`src/rtl/uart_frame_decoder.sv`:
```
// Frame decoder behind the UART receiver: sync / length / payload / XOR checksum,
// then replays a verified payload on a valid/ready byte stream.
//
// state         | meaning
// --------------+-------------------------------------------------------------
// S_WAIT_SYNC   | idle, hunting for SYNC_BYTE; other bytes ignored
// S_GET_LEN     | next byte is the payload length
// S_GET_PAYLOAD | storing payload bytes into the buffer, folding the checksum
// S_GET_CSUM    | next byte is compared against the running XOR
// S_DRAIN       | replaying the buffer downstream; incoming bytes are overruns
module uart_frame_decoder #(
  parameter int                   DATA_BITS      = 8,
  parameter int                   MAX_LEN        = 16,
  parameter logic [DATA_BITS-1:0] SYNC_BYTE      = 8'hA5,
  parameter int                   TIMEOUT_CYCLES = 50000
) (
  input  logic                 clk,
  input  logic                 n_rst,
  input  logic                 i_data_valid,
  input  logic [DATA_BITS-1:0] i_data,
  output logic                 o_byte_valid,
  output logic [DATA_BITS-1:0] o_byte,
  output logic                 o_byte_last,
  input  logic                 i_byte_ready,
  output logic                 o_frame_ok,
  output logic                 o_err_csum,
  output logic                 o_err_len,
  output logic                 o_err_timeout,
  output logic                 o_err_overrun
);

  localparam int LW = $clog2(MAX_LEN + 1);
  localparam int IW = (MAX_LEN > 1) ? $clog2(MAX_LEN) : 1;
  localparam int CW = $clog2(TIMEOUT_CYCLES + 1);
  localparam logic [LW-1:0] LEN_ONE   = LW'(1);
  localparam logic [CW-1:0] IDLE_LOAD = CW'(TIMEOUT_CYCLES - 1);
  localparam logic [CW-1:0] IDLE_ONE  = CW'(1);

  typedef enum logic [4:0] {
    S_WAIT_SYNC   = 5'b00001,
    S_GET_LEN     = 5'b00010,
    S_GET_PAYLOAD = 5'b00100,
    S_GET_CSUM    = 5'b01000,
    S_DRAIN       = 5'b10000
  } state_t;

  state_t               state;
  state_t               state_nxt;
  logic [LW-1:0]        len_q;
  logic [LW-1:0]        wr_idx;
  logic [LW-1:0]        rd_idx;
  logic [DATA_BITS-1:0] csum;
  logic [CW-1:0]        idle_cnt;
  logic [DATA_BITS-1:0] pay_buf [MAX_LEN];

  logic len_too_big;
  logic len_zero;
  logic csum_match;
  logic idle_expired;
  logic in_frame;
  logic last_wr;
  logic last_rd;

  // length is judged on the whole received byte, before truncation to LW bits
  assign len_too_big  = (int'(i_data) > MAX_LEN);
  assign len_zero     = (i_data == '0);
  assign csum_match   = (i_data == csum);
  assign idle_expired = (idle_cnt == '0);
  assign in_frame     = (state == S_GET_LEN) || (state == S_GET_PAYLOAD) ||
                        (state == S_GET_CSUM);
  assign last_wr      = (wr_idx == len_q - LEN_ONE);
  assign last_rd      = (rd_idx == len_q - LEN_ONE);

  always_ff @(posedge clk or negedge n_rst) begin
    if (!n_rst) begin
      state    <= S_WAIT_SYNC;
      len_q    <= '0;
      wr_idx   <= '0;
      rd_idx   <= '0;
      csum     <= '0;
      idle_cnt <= '0;
    end else begin
      state <= state_nxt;

      // idle timer is a down-counter reloaded by any byte and outside a frame
      if (i_data_valid || !in_frame) begin
        idle_cnt <= IDLE_LOAD;
      end else if (!idle_expired) begin
        idle_cnt <= idle_cnt - IDLE_ONE;
      end

      if (i_data_valid) begin
        case (state)
          S_GET_LEN: begin
            len_q  <= i_data[LW-1:0];
            csum   <= i_data;
            wr_idx <= '0;
          end
          S_GET_PAYLOAD: begin
            csum   <= csum ^ i_data;
            wr_idx <= wr_idx + LEN_ONE;
          end
          default: ;
        endcase
      end

      if (state == S_DRAIN) begin
        if (i_byte_ready) rd_idx <= rd_idx + LEN_ONE;
      end else begin
        rd_idx <= '0;
      end
    end
  end

  always_ff @(posedge clk) begin
    if ((state == S_GET_PAYLOAD) && i_data_valid) begin
      pay_buf[wr_idx[IW-1:0]] <= i_data;
    end
  end

  always_comb begin
    state_nxt = state;
    case (state)
      S_WAIT_SYNC: begin
        if (i_data_valid && (i_data == SYNC_BYTE)) state_nxt = S_GET_LEN;
      end
      S_GET_LEN: begin
        if (i_data_valid) begin
          if (len_too_big)   state_nxt = S_WAIT_SYNC;
          else if (len_zero) state_nxt = S_GET_CSUM;
          else               state_nxt = S_GET_PAYLOAD;
        end else if (idle_expired) begin
          state_nxt = S_WAIT_SYNC;
        end
      end
      S_GET_PAYLOAD: begin
        if (i_data_valid) begin
          if (last_wr) state_nxt = S_GET_CSUM;
        end else if (idle_expired) begin
          state_nxt = S_WAIT_SYNC;
        end
      end
      S_GET_CSUM: begin
        if (i_data_valid) begin
          if (csum_match && (len_q != '0)) state_nxt = S_DRAIN;
          else                             state_nxt = S_WAIT_SYNC;
        end else if (idle_expired) begin
          state_nxt = S_WAIT_SYNC;
        end
      end
      S_DRAIN: begin
        if (i_byte_ready && last_rd) state_nxt = S_WAIT_SYNC;
      end
      default: state_nxt = S_WAIT_SYNC;
    endcase
  end

  always_comb begin
    o_byte_valid  = (state == S_DRAIN);
    o_byte        = '0;
    o_byte_last   = 1'b0;
    if (state == S_DRAIN) begin
      o_byte      = pay_buf[rd_idx[IW-1:0]];
      o_byte_last = last_rd;
    end
    o_frame_ok    = (state == S_GET_CSUM) && i_data_valid && csum_match;
    o_err_csum    = (state == S_GET_CSUM) && i_data_valid && !csum_match;
    o_err_len     = (state == S_GET_LEN) && i_data_valid && len_too_big;
    // a byte landing on the expiry cycle takes priority over the timeout
    o_err_timeout = in_frame && !i_data_valid && idle_expired;
    o_err_overrun = (state == S_DRAIN) && i_data_valid;
  end

endmodule

```
`config.mk`:
```
export PLATFORM = ihp-sg13g2
export DESIGN_NAME = uart_frame_decoder
export DESIGN_NICKNAME = d
export VERILOG_FILES = /design/src/rtl/uart_frame_decoder.sv
export SDC_FILE = /design/constraint.sdc
export NUM_CORES = 1
export LEC_CHECK = 0
export ABC_AREA = 1
export BUFFER_PORTS_ARGS = -buffer_cell sg13g2_buf_1
export CAP_MARGIN = 20
export CORE_MARGIN = 18
export CORE_UTILIZATION = 45
export CTS_BUF_LIST = sg13g2_buf_2
export DETAILED_ROUTE_END_ITERATION = 8
export RECOVER_POWER = 25
export SYNTH_ARGS = -nofsm -noshare
export SYNTH_HDL_FRONTEND = slang
export SYNTH_SLANG_ARGS = --single-unit
```
`constraint.sdc`:
```
create_clock -name clk -period 1.8 [get_ports clk]
set_input_delay 0.27 -clock clk [delete_from_list [all_inputs] [get_ports clk]]
set_output_delay 0.27 -clock clk [all_outputs]
set_load 0.005 [all_outputs]
```
==> flow_metrics.py, run 1 <==
metrics = {
    "status": {
        "status": "finished, violations left",
        "violations": "max-fanout violations, negative setup slack",
    },
    "cells_and_area": {
        "final_area_um2": 18700,
        "final_core_util": 0.559,
        "n_antenna_cell": 0,
        "drive_gt1_frac": 0.147,
        "fin_nets": 1320,
        "area_delta_synth_final_pct": 21.4,
        "final_common_cell": "o21ai_1",
        "fin_cells": 1318,
        "regArea_um2": 8450,
        "multiInputGateArea_um2": 6280,
        "fill_cells": 1848,
        "mostFrequentLayoutCells": "o21ai_1 (188), nand2_1 (175), dfrbpq_1 (160), buf_1 (136), tiehi (128)",
    },
    "timing": {
        "rsz0062_at_grt": "true",
        "fin_ws_ns": -0.0543,
        "finalCritPeriodShare": 1.03,
        "slew_viol_final": 0,
        "setup_viol": 5,
        "clock.fmax_ghz": 0.539,
        "hold_viol": 0,
        "relSlewSlack": 0.834,
        "skew_ns": 0.0327,
        "tightest_slew_ns": 0.417,
        "post-route-min-period_ns": 1.85,
        "drv_fanout": 1,
    },
    "pwr": {
        "clkPwrFrac": 0.186,
        "leakagePower_nw": 1010,
        "power_mw": 7.89,
        "p_per_area_nw_per_um2": 422,
        "intPower_mw": 6.35,
        "combPwrFrac": 0.109,
        "p_switching_mw": 1.54,
        "ir_drop_v": 0.00456,
        "switching_share": 0.196,
        "seq_power_share": 0.705,
    },
    "worst_setup_path": {
        "worstPathArrival_ns": 1.58,
        "rrSetupSlack_ns": 0.14,
        "cp-end-kind": "output port",
        "r2r_start": "state[3]",
        "reg2reg_depth": 10,
        "reg2reg_to": "csum[2]",
        "cp.required_ns": 1.53,
        "critPathMaxFanout": 5,
        "startpoint_type": "flop",
        "critPathKind": "flop to output port",
    },
    "min_path": {
        "min_from": "i_data_valid",
        "hold_depth": 4,
        "hold_class": "primary input to flop",
        "holdPathEnd": "state[3]",
    },
    "detailed_routing": {
        "via_per_inst": 5.65,
        "antenna_left": 0,
        "wl_metal2_um": 16300,
        "drc": 0,
        "first_pass_iters": 4,
        "drt_iter0_drc": 322,
        "wl_metal4_um": 1010,
        "wl_metal3_um": 13000,
        "wl_um": 30400,
        "vias": 7443,
        "wl_per_cell_um": 23.1,
    },
    "clock_tree": {
        "insertion_delay_ns": 0.46,
        "htreeDepth": 5,
        "cts-root-buf": "buf_2",
        "cts_tree": "built",
        "cts_buffer_depth": 3,
        "cts.clk_slew.worst_paths_ns": 0.07,
        "cts_buffers": 49,
        "tritoncts_num_sinks": 172,
    },
    "placed_design": {
        "gp_congestion": 0.463,
        "placed_cell_area_um2": 16800,
        "dp_hpwl_um": 22100,
        "dp.cells": 1204,
        "port_buffers": 26,
    },
    "floorplanning": {
        "tapCellCount": 0,
        "die_h_um": 221,
        "design.core.area_um2": 33400,
        "fp.dieW_um": 221,
        "dieArea_um2": 48800,
        "num_rows": 48,
        "initial_core_util": 0.460,
        "ios": 27,
    },
    "synth": {
        "synth_seq_area_share": 0.547,
        "synth_area_um2": 15400,
        "ys.warnings.count": 1,
        "yosysUniqueCellTypes": 32,
        "avgSynthCellArea_um2": 15.3,
        "ys.flop_type": "dfrbpq_1",
        "yosys_register_bits": 172,
        "syn_inst": 1005,
    },
    "run": {
        "cap_viol_max_count": 0,
    },
    "global_routing": {
        "grt_overflow_total": 0,
        "grt_pass1_vias": 7451,
        "grt_pass1_wl_um": 47300,
        "grt_max_degree": 17,
        "grtUsageTotal": 0.0830,
        "antenna_found_initial": 0,
    },
}
==> worst max path at each step <==
stage                     end          from  slack (ns)
6_report            o_byte[5]     rd_idx[0]       -0.05
4_1_cts         o_err_timeout   idle_cnt[2]       -0.09
3_5_place_dp   pay_buf[14][0]      state[4]        0.17
5_1_grt             o_byte[5]     rd_idx[0]       -0.24
3_3_place_gp    pay_buf[6][7]  i_data_valid        0.22
2_1_floorplan   o_err_timeout   idle_cnt[0]        0.23
==> synthesized netlist by cell type (2+ instances only) <==
| library cell | count | share of area |
|---|---|---|
| xor2_1 | 11 | 0.010 |
| and3_1 | 6 | 0.0049 |
| a22oi_1 | 4 | 0.0028 |
| inv_1 | 94 | 0.033 |
| nor4_1 | 16 | 0.011 |
| buf_4 | 2 | 0.0019 |
| nand2b_1 | 2 | 0.0012 |
| dfrbpq_1 | 172 | 0.55 |
| nor2_2 | 5 | 0.0035 |
| nand2_2 | 7 | 0.0049 |
| inv_2 | 2 | 0.00094 |
| a21oi_1 | 69 | 0.041 |
| nand3_1 | 33 | 0.019 |
| buf_8 | 2 | 0.0031 |
| o21ai_1 | 188 | 0.11 |
| xnor2_1 | 23 | 0.022 |
| nand4_1 | 4 | 0.0028 |
| nor2_1 | 89 | 0.042 |
| nor2b_1 | 5 | 0.0029 |
| buf_1 | 52 | 0.025 |
| nor3_1 | 24 | 0.014 |
| nor3_2 | 2 | 0.0021 |
| nand2_1 | 181 | 0.085 |
| buf_2 | 4 | 0.0024 |
==> sequential cells by signal, indices dropped and copies added, names as in the netlist <==
| register | flops |
|---|---|
| rd_idx | 5 |
| len_q | 5 |
| wr_idx | 5 |
| state | 5 |
| idle_cnt | 16 |
| csum | 8 |
| pay_buf | 128 |
==> worst max-delay path, stage by stage, from the launching register on <==
cell      delay (ns)
dfrbpq_2        0.25
buf_2           0.10
nand2_1         0.19
buf_1           0.15
o21ai_1         0.12
nor4_2          0.05
nor3_1          0.13
nor3_1          0.07
buf_1           0.08
==> routing by layer <==
| metal | part of all wire | up-vias | global-route usage |
|---|---|---|---|
| Metal2 | 0.54 | 3374 | 0.208 |
| Metal5 | 0.0014 | - | 0 |
| Metal1 | - | 3915 | - |
| Metal3 | 0.43 | 152 | 0.131 |
| Metal4 | 0.033 | 2 | 0.00189 |
==> cells by family (layout without fill, tap and decap cells) <==
| kind of cell | Yosys count | after routing | synth area share |
|---|---|---|---|
| buffers and inverters | 156 | 342 | 0.0660 |
| XOR/XNOR | 34 | 34 | 0.0321 |
| other | 1 | 128 | 0.000471 |
| flip-flops | 172 | 172 | 0.547 |
| AND/OR/NAND/NOR | 379 | 379 | 0.198 |
| AO/OA/AOI/OAI | 263 | 263 | 0.156 |
==> area by class of cell <==
class,instances,area share
flip-flops and latches,172,0.452
multi-input cells,676,0.336
repair buffers,185,0.105
tie cells,128,0.0497
inverters,96,0.0299
clock buffers,49,0.0238
clock inverters,12,0.00350
==> what timing repair did <==
item | in CTS | in global routing
hold buffers | 0 | 1
setup buffers | 51 | 21
endpoints found under the setup margin | 10 | 69
hold endpoints to repair | 0 | 2
resized for setup | 63 | 110
pin swaps | 23 | 51
==> power groups by stage <==
stage / combinational (mW) / sequential [mW] / clock, mW
global placement: 0.773 / 5.65 / 0
floorplan: 0.641 / 5.61 / 0
finish: 0.864 / 5.56 / 1.47
CTS: 0.803 / 5.55 / 1.49
detailed placement: 0.783 / 5.65 / 0
global route: 0.968 / 5.56 / 1.66
==> stage by stage <==
step	hold WS, ns	TNS (ns)	setup slack (ns)
2_1_floorplan	0.264	0	0.235
4_1_cts	0.0149	-0.297	-0.0917
3_5_place_dp	0.281	0	0.172
5_1_grt	0.0277	-1.90	-0.243
3_3_place_gp	0.278	0	0.216
6_report	0.0849	-0.144	-0.0543
Power figures use the tool's default switching activity.
==> run 2, diff against run 1 <==
--- a/config.mk
+++ b/config.mk
@@ -5,13 +5,13 @@
 export SDC_FILE = /design/constraint.sdc
 export NUM_CORES = 1
 export LEC_CHECK = 0
-export ABC_AREA = 1
 export BUFFER_PORTS_ARGS = -buffer_cell sg13g2_buf_1
 export CAP_MARGIN = 20
 export CORE_MARGIN = 18
-export CORE_UTILIZATION = 45
+export CORE_UTILIZATION = 57
 export CTS_BUF_LIST = sg13g2_buf_2
 export DETAILED_ROUTE_END_ITERATION = 8
+export PLACE_DENSITY = 0.77
 export RECOVER_POWER = 25
 export SYNTH_ARGS = -nofsm -noshare
 export SYNTH_HDL_FRONTEND = slang
==> constraint.sdc (replaced) <==
create_clock -name clk -period 1.76 [get_ports clk]
set_input_delay 0.264 -clock clk [delete_from_list [all_inputs] [get_ports clk]]
set_output_delay 0.264 -clock clk [all_outputs]
set_load 0.005 [all_outputs]
==> run 2 against run 1 <==
  * The flow still finishes with violations (max-fanout violations, negative setup slack)
  * Die area decreased by 17%
  * First-iteration DRC count increased by 9.3%
  * Register-to-register slack lost 0.06 ns
  * Flip-flop and latch count unchanged
  * Clock power about the same
  * Utilization increased by 10 points
  * Routed wire length shrank 7.5%
  * Synthesized area is 1.5% higher
  * Non-clock buffer count is 53 lower
  * Global-route usage is 1.0 points higher
  * Via count decreased by 18%
  * Design area fell by 4.8%
  * Critical path type unchanged
  * Critical endpoint is now o_err_timeout
  * Largest power group unchanged
==> flow_metrics.py, run 2 <==
metrics = {
    "detailed_routing": {
        "wl_per_cell_um": 29.6,
        "drc": 0,
        "wl_metal2_um": 15100,
        "first_pass_iters": 5,
        "wl_metal3_um": 12100,
        "via_per_inst": 6.40,
        "drt_iter0_drc": 352,
        "antenna_left": 0,
        "wl_metal4_um": 961,
        "vias": 6077,
        "wl_um": 28200,
    },
    "synth": {
        "yosysUniqueCellTypes": 36,
        "synth_seq_area_share": 0.539,
        "avgSynthCellArea_um2": 22.4,
        "synth_area_leader_cell": "dfrbpq_1",
        "synth_top_cells_by_count": "dfrbpq_1 (172), mux2_1 (127), buf_1 (41), mux4_1 (37), o21ai_1 (36)",
        "ys.flop_type": "dfrbpq_1",
        "synthTopCellsByArea": "dfrbpq_1 (54%), mux2_1 (15%), mux4_1 (9.0%)",
        "synth_top_area_frac": 0.539,
        "syn_inst": 697,
        "yosys_register_bits": 172,
        "yosysMostFrequentCell": "dfrbpq_1",
        "ys.warnings.count": 1,
        "synth_area_um2": 15600,
    },
    "floorplanning": {
        "fp.dieW_um": 202,
        "dieArea_um2": 40600,
        "ios": 27,
        "die_h_um": 202,
        "initial_core_util": 0.582,
        "tapCellCount": 0,
        "num_rows": 43,
        "design.core.area_um2": 26800,
    },
    "cells_and_area": {
        "n_antenna_cell": 0,
        "area_delta_synth_final_pct": 13.8,
        "largest_register_ffs": 128,
        "fin_nets": 952,
        "final_area_um2": 17800,
        "fill_cells": 1209,
        "multiInputGateArea_um2": 6520,
        "regArea_um2": 8440,
        "final_core_util": 0.663,
        "mostFrequentLayoutCells": "dfrbpq_1 (166), tiehi (128), mux2_1 (127), buf_1 (96), buf_2 (65)",
        "final_common_cell": "dfrbpq_1",
        "drive_gt1_frac": 0.113,
    },
    "worst_setup_path": {
        "cp-end-kind": "output port",
        "critPathBufInv": 2,
        "cp.required_ns": 1.50,
        "crit_path_start": "idle_cnt[9]",
        "path_delay_family": "simple AND/OR/NAND/NOR gates",
        "startpoint_type": "flop",
        "reg2reg_to": "pay_buf[12][2]",
        "crit_slowest_cell": "nor4_1",
        "critPathMaxFanout": 4,
        "rrSetupSlack_ns": 0.08,
        "path_cells": "nor4_1 -> nand3_1 -> nor2_2 -> nand2_2 -> inv_1 -> buf_1",
        "r2r_start": "state[1]",
        "worstPathArrival_ns": 1.51,
        "critPathKind": "flop to output port",
        "critPathMaxStageDelay_ns": 0.32,
        "reg2reg_depth": 6,
    },
    "pwr": {
        "p_switching_mw": 1.03,
        "intPower_mw": 5.80,
        "seq_power_share": 0.762,
        "combPwrFrac": 0.018,
        "p_per_area_nw_per_um2": 384,
        "ir_drop_v": 0.00408,
        "switching_share": 0.151,
        "leakagePower_nw": 668,
        "clkPwrFrac": 0.220,
    },
    "global_routing": {
        "grt_overflow_total": 0,
        "antenna_found_initial": 0,
        "grt_pass1_wl_um": 43100,
        "grt_max_degree": 17,
        "grt_pass1_vias": 6240,
        "grtUsageTotal": 0.0931,
    },
    "timing": {
        "finalCritPeriodShare": 1.01,
        "setup_viol": 1,
        "post-route-min-period_ns": 1.77,
        "tns_ns": -0.00931,
        "fin_ws_ns": -0.00931,
        "clock.fmax_ghz": 0.565,
        "fin_hold_ws_ns": 0.0763,
        "drv_fanout": 1,
        "slew_viol_final": 0,
        "tightest_slew_ns": 0.332,
        "rsz0062_at_grt": "true",
        "hold_viol": 0,
        "relSlewSlack": 0.867,
        "skew_ns": 0.0142,
    },
    "placed_design": {
        "dp_hpwl_um": 20500,
        "placed_cell_area_um2": 16800,
        "port_buffers": 26,
        "gp_congestion": 0.458,
    },
    "min_path": {
        "hold_class": "primary input to flop",
        "hold_depth": 3,
        "min_from": "i_data[1]",
        "holdPathEnd": "csum[1]",
    },
    "clock_tree": {
        "insertion_delay_ns": 0.44,
        "cts_buffer_depth": 3,
        "cts_tree": "built",
        "cts_buffers": 49,
        "htreeDepth": 5,
        "tritoncts_num_sinks": 172,
        "cts-root-buf": "buf_2",
        "cts.clk_slew.worst_paths_ns": 0.06,
    },
    "status": {
        "status": "finished, violations left",
        "violations": "max-fanout violations, negative setup slack",
    },
    "run": {
        "cap_viol_max_count": 0,
    },
}
[run 2: cell count changes after synthesis, sizes merged, moves of 8 or more]
| cell | previous run | this run |
|---|---|---|
| xnor2 | 23 | 9 |
| nand2 | 188 | 35 |
| mux2 | 0 | 127 |
| a21oi | 70 | 24 |
| mux4 | 0 | 37 |
| o21ai | 188 | 36 |
| inv | 96 | 12 |
| or2 | 2 | 10 |
| nand3 | 33 | 18 |
| and2 | 1 | 12 |
| nor3 | 26 | 10 |
| nor2 | 94 | 33 |
| nor2b | 6 | 21 |
[run 2: power groups by stage]
| stage | registers, mW | logic, mW | clock network, mW |
|---|---|---|---|
| 3_5_place_dp | 5.31 | 0.115 | 0 |
| 5_1_grt | 5.19 | 0.137 | 1.67 |
| 4_1_cts | 5.20 | 0.115 | 1.50 |
| 2_1_floorplan | 5.31 | 0.0686 | 0 |
| 3_3_place_gp | 5.31 | 0.112 | 0 |
| 6_report | 5.21 | 0.123 | 1.50 |
[run 2: worst register-to-register path, stage by stage, from the launching register on]
cell	delay, ns
dfrbpq_1	0.25
nand2b_1	0.20
nor4_2	0.20
nor2b_2	0.19
nor2b_2	0.16
and3_1	0.34
mux2_1	0.23
[run 2: final cells by class]
type	count	area share
tie	128	0.0522
clock inverter	12	0.00367
sequential	172	0.474
inverter	12	0.00398
timing repair buffer	132	0.0741
multi-input combinational	445	0.367
clock buffer	49	0.0250
[run 2: cells by family after synthesis]
group,Yosys count,share of synthesized area
xor+xnor,24,0.0223
compound gates,70,0.0431
flops,172,0.539
simple gates,187,0.111
mux,164,0.238
buf+inv,79,0.0459
other cells,1,0.000465
[run 2: stage by stage]
| stage | setup slack (ns) | std cells | total power, mW |
|---|---|---|---|
| after floorplan | 0.281 | 824 | 5.37 |
| after global placement | 0.176 | 870 | 5.42 |
| after detailed placement | 0.110 | 870 | 5.42 |
| after CTS | 0.000527 | 943 | 6.82 |
| after global routing | -0.134 | 950 | 6.99 |
| final | -0.00931 | 950 | 6.83 |
[run 2: repair_timing]
| item | 4_1_cts | 5_1_grt |
|---|---|---|
| gates resized for setup | 26 | 28 |
| setup endpoints to repair | 10 | 19 |
| setup buffers | 12 | 7 |
| hold buffers | 0 | 0 |
| pin swaps | 5 | 8 |
[run 2: worst max path at each step]
stage | end | depth (start not counted)
5_1_grt | o_byte_last | 7
6_report | o_err_timeout | 6
4_1_cts | o_byte[1] | 7
2_1_floorplan | pay_buf[12][0] | 10
3_5_place_dp | pay_buf[5][5] | 8
3_3_place_gp | pay_buf[5][0] | 9
[run 2: layer usage]
metal / global-route usage / up-vias / part of all wire
Metal1: - / 3016 / -
Metal2: 0.233 / 2892 / 0.54
Metal3: 0.147 / 164 / 0.43
Metal4: 0.00110 / 5 / 0.034
Metal5: 0 / - / 0.0013
